**src/rtl/sfu_log_pkg.sv**
```systemverilog
// Shared constants and helpers for the SFU log2 correction LUT arbiter.
package sfu_log_pkg;

   localparam int DEF_ADDR_WIDTH = 5;   // 32-entry correction LUT
   localparam int DEF_DATA_WIDTH = 20;
   localparam int LUT_LATENCY    = 1;   // registered LUT read ports

   // Width of a requester index; a single requester still needs one bit.
   function automatic int id_width(input int n);
      return (n > 1) ? $clog2(n) : 1;
   endfunction

   // Next requester index with wrap-around.
   function automatic int wrap_inc(input int idx, input int n);
      return (idx + 1) % n;
   endfunction

endpackage

```
**src/rtl/rr_pick.sv**
```systemverilog
// Masked find-first: returns the first set request at or after i_ptr, with wrap.
module rr_pick
   import sfu_log_pkg::*;
#(
   parameter int N  = 4,
   parameter int IW = id_width(N)
) (
   input  logic [N-1:0]  i_req,
   input  logic [IW-1:0] i_ptr,
   output logic          o_valid,
   output logic [IW-1:0] o_idx
);

   // Scan from the farthest candidate back towards the pointer so the closest hit wins.
   always_comb begin
      // NOTE: every output gets a default before the loop, so no path leaves it unassigned and no latch is inferred.
      o_valid = 1'b0;
      o_idx   = '0;
      for (int k = N - 1; k >= 0; k--) begin
         if (i_req[IW'((int'(i_ptr) + k) % N)]) begin
            o_valid = 1'b1;
            o_idx   = IW'((int'(i_ptr) + k) % N);
         end
      end
   end

endmodule

```
**src/rtl/log_lut_arbiter.sv**
```systemverilog
// Round-robin arbiter sharing the two read ports of the log2 correction LUT
// among NUM_REQ requesters, with per-requester response slots.
module log_lut_arbiter
   import sfu_log_pkg::*;
#(
   parameter int NUM_REQ    = 4,
   parameter int ADDR_WIDTH = DEF_ADDR_WIDTH,
   parameter int DATA_WIDTH = DEF_DATA_WIDTH
) (
   input  logic                          clk,
   input  logic                          rst_n,
   input  logic [NUM_REQ-1:0]            req_valid,
   input  logic [NUM_REQ*ADDR_WIDTH-1:0] req_addr,
   output logic [NUM_REQ-1:0]            req_ready,
   output logic [NUM_REQ-1:0]            rsp_valid,
   output logic [NUM_REQ*DATA_WIDTH-1:0] rsp_data,
   input  logic [NUM_REQ-1:0]            rsp_ready,
   output logic                          lut_en,
   output logic [ADDR_WIDTH-1:0]         lut_addr_a,
   output logic [ADDR_WIDTH-1:0]         lut_addr_b,
   input  logic [DATA_WIDTH-1:0]         lut_q_a,
   input  logic [DATA_WIDTH-1:0]         lut_q_b
);

   localparam int IW = id_width(NUM_REQ);

   logic                          r_s1_valid_a;
   logic                          r_s1_valid_b;
   logic [IW-1:0]                 r_s1_id_a;
   logic [IW-1:0]                 r_s1_id_b;
   logic [IW-1:0]                 r_rr_ptr;
   logic [NUM_REQ-1:0]            r_rsp_valid;
   logic [NUM_REQ*DATA_WIDTH-1:0] r_rsp_data;

   logic [NUM_REQ-1:0]            w_pending;
   logic [NUM_REQ-1:0]            w_eligible;
   logic [NUM_REQ-1:0]            w_eligible_b;
   logic [NUM_REQ-1:0]            w_onehot_a;
   logic [NUM_REQ-1:0]            w_onehot_b;
   logic                          w_grant_a;
   logic                          w_grant_b;
   logic [IW-1:0]                 w_idx_a;
   logic [IW-1:0]                 w_idx_b;
   logic [IW-1:0]                 w_ptr_b;

   // Eligibility: not in flight and with a free (or draining) response slot; nothing while in reset.
   always_comb begin
      w_pending = '0;
      for (int i = 0; i < NUM_REQ; i++) begin
         w_pending[i] = (r_s1_valid_a && (r_s1_id_a == IW'(i))) ||
                        (r_s1_valid_b && (r_s1_id_b == IW'(i)));
      end
      w_eligible = rst_n ? (req_valid & ~w_pending & (~r_rsp_valid | rsp_ready)) : '0;
   end

   rr_pick #(.N(NUM_REQ), .IW(IW)) u_pick_a (
      .i_req   (w_eligible),
      .i_ptr   (r_rr_ptr),
      .o_valid (w_grant_a),
      .o_idx   (w_idx_a)
   );

   // Port B searches from just past A's grant with A removed; a lone requester never uses B.
   always_comb begin
      w_onehot_a = '0;
      if (w_grant_a) w_onehot_a[w_idx_a] = 1'b1;
      w_ptr_b      = IW'(wrap_inc(int'(w_idx_a), NUM_REQ));
      w_eligible_b = (NUM_REQ > 1) ? (w_eligible & ~w_onehot_a) : '0;
   end

   rr_pick #(.N(NUM_REQ), .IW(IW)) u_pick_b (
      .i_req   (w_eligible_b),
      .i_ptr   (w_ptr_b),
      .o_valid (w_grant_b),
      .o_idx   (w_idx_b)
   );

   // Grant decode and LUT port drive; an idle port presents address zero.
   always_comb begin
      w_onehot_b = '0;
      if (w_grant_b) w_onehot_b[w_idx_b] = 1'b1;
      req_ready  = w_onehot_a | w_onehot_b;
      lut_en     = w_grant_a | w_grant_b;
      lut_addr_a = w_grant_a ? req_addr[int'(w_idx_a)*ADDR_WIDTH +: ADDR_WIDTH] : '0;
      lut_addr_b = w_grant_b ? req_addr[int'(w_idx_b)*ADDR_WIDTH +: ADDR_WIDTH] : '0;
   end

   // Stage-1 tracking of the LUT read, response capture/drain, and round-robin pointer.
   always_ff @(posedge clk) begin
      if (!rst_n) begin
         r_s1_valid_a <= 1'b0;
         r_s1_valid_b <= 1'b0;
         r_s1_id_a    <= '0;
         r_s1_id_b    <= '0;
         r_rr_ptr     <= '0;
         r_rsp_valid  <= '0;
         // NOTE: response data slots are reset as well, so a slot reads zero rather than stale data after reset.
         r_rsp_data   <= '0;
      end else begin
         // NOTE: state is updated with non-blocking assignments so every register sees pre-edge values.
         r_s1_valid_a <= w_grant_a;
         r_s1_valid_b <= w_grant_b;
         r_s1_id_a    <= w_idx_a;
         r_s1_id_b    <= w_idx_b;
         if (w_grant_b) begin
            r_rr_ptr <= IW'(wrap_inc(int'(w_idx_b), NUM_REQ));
         end else if (w_grant_a) begin
            r_rr_ptr <= IW'(wrap_inc(int'(w_idx_a), NUM_REQ));
         end
         for (int i = 0; i < NUM_REQ; i++) begin
            if (r_s1_valid_a && (r_s1_id_a == IW'(i))) begin
               r_rsp_data[i*DATA_WIDTH +: DATA_WIDTH] <= lut_q_a;
               r_rsp_valid[i]                         <= 1'b1;
            end else if (r_s1_valid_b && (r_s1_id_b == IW'(i))) begin
               r_rsp_data[i*DATA_WIDTH +: DATA_WIDTH] <= lut_q_b;
               r_rsp_valid[i]                         <= 1'b1;
            end else if (r_rsp_valid[i] && rsp_ready[i]) begin
               r_rsp_valid[i] <= 1'b0;
            end
         end
      end
   end

   assign rsp_valid = r_rsp_valid;
   assign rsp_data  = r_rsp_data;

endmodule

```
**config.mk**
```make
export PLATFORM = asap7
export DESIGN_NAME = log_lut_arbiter
export DESIGN_NICKNAME = d
export VERILOG_FILES = /design/src/rtl/sfu_log_pkg.sv /design/src/rtl/rr_pick.sv /design/src/rtl/log_lut_arbiter.sv
export SDC_FILE = /design/constraint.sdc
export NUM_CORES = 1
export LEC_CHECK = 0
export ABC_AREA = 1
export BUFFER_PORTS_ARGS = -buffer_cell BUFx4_ASAP7_75t_R
export CAP_MARGIN = 10
export CORE_UTILIZATION = 50
export CORNER = WC
export DETAILED_ROUTE_END_ITERATION = 8
export PLACE_DENSITY = 0.79
export SLEW_MARGIN = 30
export SYNTH_ARGS = -nofsm -noshare
export SYNTH_HDL_FRONTEND = slang
export SYNTH_SLANG_ARGS = --single-unit
```
**constraint.sdc**
```tcl
# times in ps, capacitances in fF
create_clock -name clk -period 690 [get_ports clk]
set_input_delay 69 -clock clk [delete_from_list [all_inputs] [get_ports clk]]
set_output_delay 69 -clock clk [all_outputs]
set_load 0.5 [all_outputs]
```
==> impl_metrics.json, run 1 <==
{
  "outcome": "finished with violations",
  "violations": "negative setup slack",
  "rsz0062_at_grt": "yes",
  "fmax_mhz": 1120,
  "drive_gt1_share_pct": 50.7,
  "cp_data_arrival_time_ps": 824,
  "cts_made_buffers": 9,
  "fin_skew_ps": 6.90,
  "clkLatencyLatePin_ps": 98,
  "cts_buffer_depth": 2,
  "firstDrtPassIters": 4,
  "whs_ps": 16.2,
  "area_growth_pct": 31.7,
  "cp_max_fo": 4,
  "worst_setup_path_end_kind": "primary output",
  "p_comb_share_pct": 72.7,
  "drv_slew": 0,
  "hold_path_depth": 2,
  "yosys-top-cells-area": "DFFHQNx1 29%, OA21x2 15%, AO21x1 11%",
  "dieArea_um2": 240,
  "reg2reg_slack_ps": -41,
  "min_period_ps": 893,
  "io_buffers": 168,
  "p_int_uw": 717,
  "cpPeakStageDelay_ps": 94,
  "cts-root-buf": "BUFx4",
  "crit_path_top_delay_cell": "DFFHQNx1",
  "drc": 0,
  "fillerInstances": 938,
  "post-dp-hpwl_um": 1680,
  "track_usage_pct": 11.4,
  "switching_share_pct": 39.4,
  "ys_seq_area_share_pct": 29.5,
  "grt_first_pass_wirelength_um": 3540,
  "core_um2": 178,
  "fin_nets": 1112,
  "hp-start": "rst_n",
  "place_ws_ps": -108,
  "r2r-start": "r_s1_id_a[0]",
  "relSlewSlack_pct": 39.4,
  "netlist_area_um2": 91.0,
  "synth_top_area_share_pct": 29.5,
  "cts_tree": "done",
  "start_util_pct": 51.2,
  "hold_class": "in2reg",
  "p_per_area_nw_per_um2": 9880,
  "die_x_um": 15.5,
  "worstReg2RegEnd": "r_rr_ptr[1]",
  "final_cell_mix": "163 x BUFx4, 133 x OA21x2, 124 x INVx1",
  "grt_max_degree": 62,
  "cts_hold_buf": 0,
  "cp_cell_sequence": "BUFx3, NOR2x2, NAND2x2, NAND2x2, BUFx3, OAI21x1, NAND3x1, NAND2x1, AOI21x1, NOR2x2, OAI21x1, NAND2x1, NAND2x1, NAND2x1, OAI21x1, NAND2x2, BUFx6f, NAND2x2, INVx2, AO21x1, BUFx4f",
  "synth.distinct_cells": 29,
  "setup_viol": 16,
  "regArea_um2": 26.8,
  "drv_cap": 0,
  "syn_nets": 869,
  "ant_nets": 0,
  "routedWlPerCell_um": 1.98,
  "worstSetupPathType": "reg2out",
  "synth-seq-cells": 92,
  "cts.sink_count": 92,
  "cp_data_required_time_ps": 621,
  "max-vdd-ir-drop_mv": 3.63,
  "first_global_vias": 7163,
  "vias": 7734,
  "final-hold-violation-count": 0,
  "pwr-share-seq_pct": 19.8,
  "tightest_slew_ps": 194,
  "avgSynthCellArea_um2": 0.114,
  "gp_congestion": 0.577,
  "reg2reg_depth": 21,
  "grt.overflow.total": 0,
  "worst_hold_path.endpoint": "rsp_valid[1]",
  "syn_inst": 799,
  "die_h_um": 15.5,
  "p_switching_uw": 466,
  "yosysTopAreaCell": "DFFHQNx1",
  "via_per_inst": 6.75,
  "rows": 49,
  "ios": 169,
  "multi_input_area_um2": 53.6,
  "clockPowerShare_pct": 7.5,
  "clk_pin_slew_ps": 44,
  "p_leak_nw": 1750,
  "cts_max_level": 3,
  "routed_wl_um": 2270,
  "drt_iter0_markers": 101,
  "final_common_cell": "BUFx4",
  "n_antenna_cell": 0,
  "crit_path_start_kind": "flip-flop",
  "yosysWarnings": 1,
  "fin_ws_ps": -203,
  "post-route-period-util_pct": 129
}
==> final cells by class <==
class                           instances  share of cell area (%)
Sequential cell                        92                    22.4
Multi-Input combinational cell        516                    44.7
Clock buffer                           14                    1.63
Tap cell                               98                    2.38
Inverter                              141                    5.48
Clock inverter                          2                   0.353
Timing Repair Buffer                  282                    23.1
==> synth_stat cells <==
library cell  number
AND3x1            14
AND2x4             1
AO22x1            11
INVx3              3
OAI22x1            2
XNOR2x2            1
BUFx5              1
NAND2x2           11
BUFx12f            2
OR2x2              1
INVx1            130
NAND3x2            2
AOI22x1            1
NAND3x1           15
BUFx6f             2
AOI21x1           28
AND2x2            51
INVx2              7
NAND2x1           28
NOR3x1            16
OA21x2           133
INVx4              1
NOR2x1            48
BUFx3              5
AO21x1           111
OAI21x1           32
NOR2x2            10
BUFx2             40
DFFHQNx1          92
==> state kept, by name, indices dropped and copies added (netlist names) <==
| register | flops |
|---|---|
| r_rr_ptr | 2 |
| r_s1_id_a | 2 |
| r_s1_id_b | 2 |
| r_s1_valid_a | 1 |
| r_s1_valid_b | 1 |
| rsp_data | 80 |
| rsp_valid | 4 |
==> worst max-delay path by stage <==
stage | start | end | slack (ps) | cells after the start
4_1_cts | r_s1_id_b[1] | lut_addr_b[2] | -210 | 20
3_5_place_dp | r_s1_id_a[0] | req_ready[3] | -108 | 20
5_1_grt | r_s1_id_b[1] | lut_addr_b[2] | -241 | 21
6_report | r_s1_id_a[0] | req_ready[1] | -203 | 21
3_3_place_gp | r_s1_valid_b | lut_addr_b[4] | -104 | 21
2_1_floorplan | r_s1_id_b[0] | lut_addr_b[0] | -58 | 18
==> metrics by stage <==
stage | utilization [%] | cells | total power, mW | cell area, um^2 | TNS [ps]
2_1_floorplan | - | 799 | 0.810 | 91.1 | -416
3_3_place_gp | 64.5 | 1111 | 1.05 | 115 | -968
3_5_place_dp | 64.5 | 1111 | 1.05 | 115 | -1032
4_1_cts | 66.8 | 1138 | 1.17 | 119 | -2357
5_1_grt | 67.4 | 1145 | 1.23 | 120 | -2775
6_report | 67.4 | 1145 | 1.19 | 120 | -2223
==> logic make-up after synthesis <==
group | count (synthesis) | synth area share [%]
compound gates | 318 | 35.3
xor+xnor | 1 | 0.176
buf+inv | 191 | 11.7
flops | 92 | 29.5
simple gates | 197 | 23.3
==> power groups by stage <==
stage,Clock [mW],Combinational (mW),Sequential [mW]
floorplan,0,0.572,0.238
global placement,0,0.805,0.241
detailed placement,0,0.809,0.242
CTS,0.0892,0.847,0.235
global route,0.0930,0.900,0.237
finish,0.0886,0.862,0.235
==> worst max-delay path: cells and delay by family, from the launching register on <==
kind / cells / cell delay (ps)
compound gates: 5 / 170
simple gates: 11 / 309
flops: 1 / 94
buf+inv: 5 / 149
==> metal layers <==
layer  global-route usage (%)  wire, um
M2                       25.1       831
M3                       23.5      1120
M4                       3.44       237
M5                       3.09        82
M6                          0         0
M7                          0         0
==> what timing repair did <==
| item | in CTS | in global routing |
|---|---|---|
| cloned | 2 | 0 |
| pin swaps | 30 | 33 |
| setup endpoints to repair | 16 | 19 |
| gates resized for setup | 35 | 15 |
| setup buffers | 9 | 7 |
(Power assumes the default switching activity.)
==> inputs of run 2 (changes only) <==
- ABC_AREA: 1 -> not set
- BUFFER_PORTS_ARGS: -buffer_cell BUFx4_ASAP7_75t_R -> -buffer_cell BUFx2_ASAP7_75t_R
==> run 2 against run 1 <==
  * The run still ends with negative setup slack unresolved
  * Power down 65%
  * Synthesized cell count rose by 2.3%
  * Clock power down 22%
  * Combinational power shrank 79%
  * Global-route usage decreased by 1.1 points
  * Sequential power fell by 28%
  * Non-clock buffer count shrank 79
==> impl_metrics.json, run 2 <==
{
  "n_antenna_cell": 0,
  "cts_buffer_depth": 2,
  "netlist_area_um2": 89.9,
  "relSlewSlack_pct": 35.5,
  "grt.overflow.total": 0,
  "yosys-top-cells-area": "DFFHQNx1 30%, OA211x2 19%, BUFx2 11%",
  "cp_max_fo": 6,
  "avgSynthCellArea_um2": 0.110,
  "clk_pin_slew_ps": 40,
  "routed_wl_um": 2040,
  "synth_commonest_cells": "159 x INVx1, 144 x OA211x2, 130 x BUFx2, 92 x DFFHQNx1, 85 x NAND2x1",
  "synth.most_common_cell": "INVx1",
  "drc": 0,
  "first_global_vias": 6569,
  "dieArea_um2": 237,
  "worst_setup_path_end_kind": "primary output",
  "cpPeakStageDelay_ps": 107,
  "finalPower_uw": 418,
  "track_usage_pct": 10.2,
  "cp_cell_sequence": "OA33x2, AND2x4, OR4x1, OA33x2, OA211x2, AND3x2, AO22x2, BUFx2",
  "syn_nets": 887,
  "cts_tree": "done",
  "fin_skew_ps": 6.63,
  "max-vdd-ir-drop_mv": 1.13,
  "grt_first_pass_wirelength_um": 3210,
  "cts_made_buffers": 9,
  "rows": 49,
  "yosysWarnings": 1,
  "drv_slew": 0,
  "via_per_inst": 7.26,
  "cp_data_required_time_ps": 621,
  "rsz0062_at_grt": "yes",
  "crit_path_start_kind": "flip-flop",
  "vias": 7214,
  "drv_cap": 0,
  "fin_nets": 962,
  "async_reset_ff_share_pct": 0,
  "fmax_mhz": 1420,
  "tns_ps": -77.2,
  "min_period_ps": 704,
  "p_leak_nw": 1270,
  "final-hold-violation-count": 0,
  "cp_data_arrival_time_ps": 635,
  "fin_ws_ps": -14.1,
  "reg2reg_slack_ps": 165,
  "final_core_util_pct": 56.2,
  "io_buffers": 168,
  "drt_iter0_markers": 213,
  "ios": 169,
  "post-route-period-util_pct": 102,
  "p_per_area_nw_per_um2": 4210,
  "routedWlPerCell_um": 2.05,
  "synth.distinct_cells": 41,
  "outcome": "finished with violations",
  "synth-seq-cells": 92,
  "ant_nets": 0,
  "gp_congestion": 0.561,
  "multi_input_area_um2": 45.4,
  "core_um2": 176,
  "violations": "negative setup slack",
  "yosysTopAreaCell": "DFFHQNx1",
  "cts.sink_count": 92,
  "die_h_um": 15.4,
  "die_x_um": 15.4,
  "cts-root-buf": "BUFx4",
  "setup_viol": 7,
  "final_common_cell": "BUFx2",
  "syn_inst": 817,
  "cts_max_level": 3,
  "hold_class": "in2reg",
  "worstSetupPathType": "reg2out",
  "crit_family": "compound AO/OA/AOI/OAI gates",
  "fillerInstances": 962,
  "clkLatencyLatePin_ps": 96,
  "post-dp-hpwl_um": 1420,
  "largest_reg_flops": 80,
  "ys_seq_area_share_pct": 29.8,
  "crit_path_top_delay_cell": "DFFHQNx1",
  "grt_max_degree": 42,
  "tightest_slew_ps": 206,
  "regArea_um2": 26.8,
  "final_cell_mix": "190 x BUFx2, 158 x INVx1, 144 x OA211x2",
  "synth_top_area_share_pct": 29.8,
  "firstDrtPassIters": 4,
  "drive_gt1_share_pct": 48.8,
  "worst-path-buf-inv": 1,
  "synthFlopType": "DFFHQNx1",
  "crit_top_cell": "OA33x2",
  "area_growth_pct": 10.3,
  "start_util_pct": 50.9
}
-- run 2: changes by cell type after synthesis, moves of 45 or more --
cell	delta
NAND2x1	+57
BUFx2	+90
OA211x2	+144
AO21x1	-65
OA21x2	-111
AND2x2	-45
-- run 2: logic make-up (layout without fill, tap and decap cells) --
group,Yosys count,count (layout),share of synthesized area [%]
AO/OA/AOI/OAI,255,255,32.8
adder cells (fa/ha/maj),1,1,0.146
buffers and inverters,299,377,19.9
flip-flops,92,92,29.8
AND/OR/NAND/NOR,170,171,17.2
-- run 2: through the flow --
stage,hold WS (ps),setup WS (ps),instance area (um^2),cells
after global routing,4.00,-33.6,99.1,994
after CTS,6.03,-11.8,98.9,992
after global placement,110,60.0,95.1,957
after detailed placement,110,49.1,95.6,959
final,8.44,-14.1,99.1,994
after floorplan,87.9,129,89.9,817
-- run 2: layout make-up --
class                      count  area share, %
timing repair buffer         203           15.6
multi-input combinational    427           45.8
tap                           98           2.88
clock buffer                  12           1.32
clock inverter                 3          0.250
sequential                    92           27.1
inverter                     159           7.03
-- run 2: timing repair --
item	CTS	global route
resized for setup	6	0
hold buffers	0	0
cloned	1	0
endpoints found under the setup margin	13	13
hold endpoints to repair	0	0
pin swaps	4	0
setup buffers	17	2
-- run 2: final timing paths --
path,from,to,depth (start not counted)
max reg2reg,r_s1_id_b[0],r_s1_id_b[0],7
min,rsp_ready[3],rsp_valid[3],3
max,r_s1_id_b[0],lut_addr_b[1],8
min reg2reg,rsp_valid[3],rsp_valid[3],2
-- run 2: worst min-delay path, cell delays in order --
cell	delay (ps)
BUFx2	21
OR2x2	27
AOI21x1	13
-- run 2: power breakdown --
part,switching [mW],internal (mW)
registers,0.0116,0.157
clock network,0.0411,0.0280
logic,0.0787,0.0996
-- run 2: layer usage --
layer | up-vias | routed length, um | global-route usage (%) | share of wire [%]
M7 | - | 0 | 0 | 0
M6 | 0 | 0 | 0 | 0
M5 | 0 | 101 | 4.10 | 4.9
M4 | 94 | 224 | 2.67 | 11
M3 | 497 | 931 | 19.2 | 46
M2 | 3811 | 784 | 24.1 | 38
M1 | 2812 | - | - | -
==> inputs of run 3 (changes only) <==
==> constraint.sdc (replaced) <==
# times in ps, capacitances in fF
create_clock -name clk -period 690 [get_ports clk]
set_input_delay 69 -clock clk [delete_from_list [all_inputs] [get_ports clk]]
set_output_delay 69 -clock clk [all_outputs]
set_load 5 [all_outputs]
==> run 3 against run 2 <==
  * The flow still finishes with violations (negative setup slack)
  * Global-route usage up 0.31 points
  * Final area up 2.4%
  * Flip-flop and latch count unchanged
  * Non-clock buffer count up 13
  * Sequential power about the same
  * Power up 13%
  * Utilization up 1.3 points
  * Fmax down 1.5%
  * Clock skew down 0.73 ps
  * Setup slack worse by 11 ps
  * Die area unchanged
  * Critical endpoint unchanged
  * Largest cell class unchanged
  * Largest power group unchanged
  * Highest routed layer unchanged
==> impl_metrics.json, run 3 (synthesis gave the netlist of run 2 again) <==
{
  "outcome": "finished with violations",
  "violations": "negative setup slack",
  "cp_data_arrival_time_ps": 646,
  "top_usage_layer": "M2",
  "drc": 0,
  "firstDrtPassIters": 4,
  "cts_buffer_depth": 2,
  "cts_tree": "done",
  "hp-start": "rsp_ready[3]",
  "grt_first_pass_wirelength_um": 3290,
  "use_m3_pct": 20.2,
  "clk_pin_slew_ps": 40,
  "cp_data_required_time_ps": 621,
  "cts_hold_buf": 0,
  "area_growth_pct": 12.9,
  "crit_path_top_delay_cell": "DFFHQNx1",
  "worstSetupPathType": "reg2out",
  "reg2reg_slack_ps": 188,
  "final-hold-violation-count": 0,
  "fillerInstances": 934,
  "drive_gt1_share_pct": 49.8,
  "die_x_um": 15.4,
  "final_area_um2": 101,
  "post-dp-hpwl_um": 1410,
  "via_per_inst": 7.17,
  "grtUsagem4_pct": 2.89,
  "routedWlPerCell_um": 2.07,
  "io_buffers": 168,
  "crit_top_cell": "OA33x2",
  "cp-startpoint": "r_s1_id_b[0]",
  "dieArea_um2": 237,
  "finalPower_uw": 472,
  "clkLatencyLatePin_ps": 95,
  "final_cell_mix": "184 x BUFx2, 158 x INVx1, 144 x OA211x2",
  "fin_nets": 977,
  "hold_class": "in2reg",
  "rsz0062_at_grt": "yes",
  "relSlewSlack_pct": 36.2,
  "grt_max_degree": 42,
  "placed_cell_area_um2": 95.8,
  "largest_reg_flops": 80,
  "cts-root-buf": "BUFx4",
  "cp_cell_sequence": "OA33x2, AND2x4, OR4x1, OA33x2, OA211x2, AND3x4, AO22x2, BUFx6f",
  "track_usage_pct": 10.5,
  "first_global_vias": 6637,
  "max-vdd-ir-drop_mv": 1.30,
  "grt.overflow.total": 0,
  "routed_wl_um": 2090,
  "tightest_slew_ps": 204,
  "critPathCapture": "lut_addr_b[1]",
  "reg2reg_depth": 9,
  "cpPeakStageDelay_ps": 105,
  "tns_ps": -190,
  "crit_path_start_kind": "flip-flop",
  "r2r-start": "r_s1_id_a[0]",
  "die_h_um": 15.4,
  "ios": 169,
  "gp_congestion": 0.559,
  "min_period_ps": 715,
  "use_m2_pct": 24.0,
  "cts.sink_count": 92,
  "fin_skew_ps": 5.90,
  "ant_nets": 0,
  "drv_cap": 0,
  "post-route-period-util_pct": 104,
  "n_antenna_cell": 0,
  "setup_viol": 13,
  "drt_iter0_markers": 208,
  "cp_max_fo": 5,
  "rows": 49,
  "cts_max_level": 3,
  "p_leak_nw": 1330,
  "final_common_cell": "BUFx2",
  "drv_slew": 0,
  "vias": 7237,
  "core_um2": 176,
  "start_util_pct": 50.9,
  "worst_setup_path_end_kind": "primary output",
  "fmax_mhz": 1400,
  "cts_made_buffers": 9,
  "fin_ws_ps": -25.2,
  "worstReg2RegEnd": "r_rr_ptr[0]",
  "p_per_area_nw_per_um2": 4650
}
## run 3: cell types whose count changed in the layout (fill, tap and decap cells not counted), sizes merged
cell / previous run / this run
INV: 162 / 161
BUF: 215 / 230
NOR2: 27 / 28
OA33: 3 / 4
## run 3: final cells by class
type                            instances  area (um^2)  area share (%)
Multi-Input combinational cell        429         45.9            45.3
Sequential cell                        92         26.8            26.4
Timing Repair Buffer                  216         17.1            16.9
Inverter                              159         6.97            6.87
Tap cell                               98         2.86            2.82
Clock buffer                           14         1.59            1.57
Clock inverter                          2        0.175           0.172
## run 3: power breakdown
group / total [mW] / internal [mW] / switching (mW)
registers: 0.168 / 0.157 / 0.0108
logic: 0.230 / 0.107 / 0.121
clock network: 0.0741 / 0.0333 / 0.0407
## run 3: metal layers
layer	up-vias	routed length, um
M5	0	112
M4	103	248
M6	0	0
M7	-	0
M3	551	969
M1	2850	-
M2	3733	755
## run 3: per-stage QoR
| step | utilization [%] | hold WS [ps] | instances | worst slack (ps) |
|---|---|---|---|---|
| global placement | 54.0 | 110 | 959 | 44.2 |
| detailed placement | 54.3 | 109 | 961 | 39.4 |
| global route | 57.5 | 6.11 | 1010 | -39.0 |
| finish | 57.5 | 10.4 | 1010 | -25.2 |
| floorplan | - | 87.9 | 817 | 114 |
| CTS | 57.1 | 6.58 | 1003 | -22.1 |
## run 3: repair_timing
action / in CTS / in global routing
resized for setup: 30 / 8
endpoints found under the hold margin: 0 / 0
pin swaps: 9 / 11
gates cloned: 3 / 0
setup buffers: 23 / 7
setup endpoints to repair: 13 / 13
## run 3: worst max-delay path: cells and delay by family, from the launching register on
kind	cells	cell delay, ps
buffers and inverters	1	31
AND/OR/NAND/NOR	3	152
flip-flops	1	105
AO/OA/AOI/OAI	4	261
## run 3: worst min-delay path by stage
stage / endpoint / cells after the start
final: rsp_valid[3] / 3
after detailed placement: rsp_valid[3] / 2
after global routing: rsp_valid[3] / 3
after floorplan: rsp_valid[3] / 2
after global placement: rsp_valid[3] / 2
after CTS: rsp_valid[3] / 3
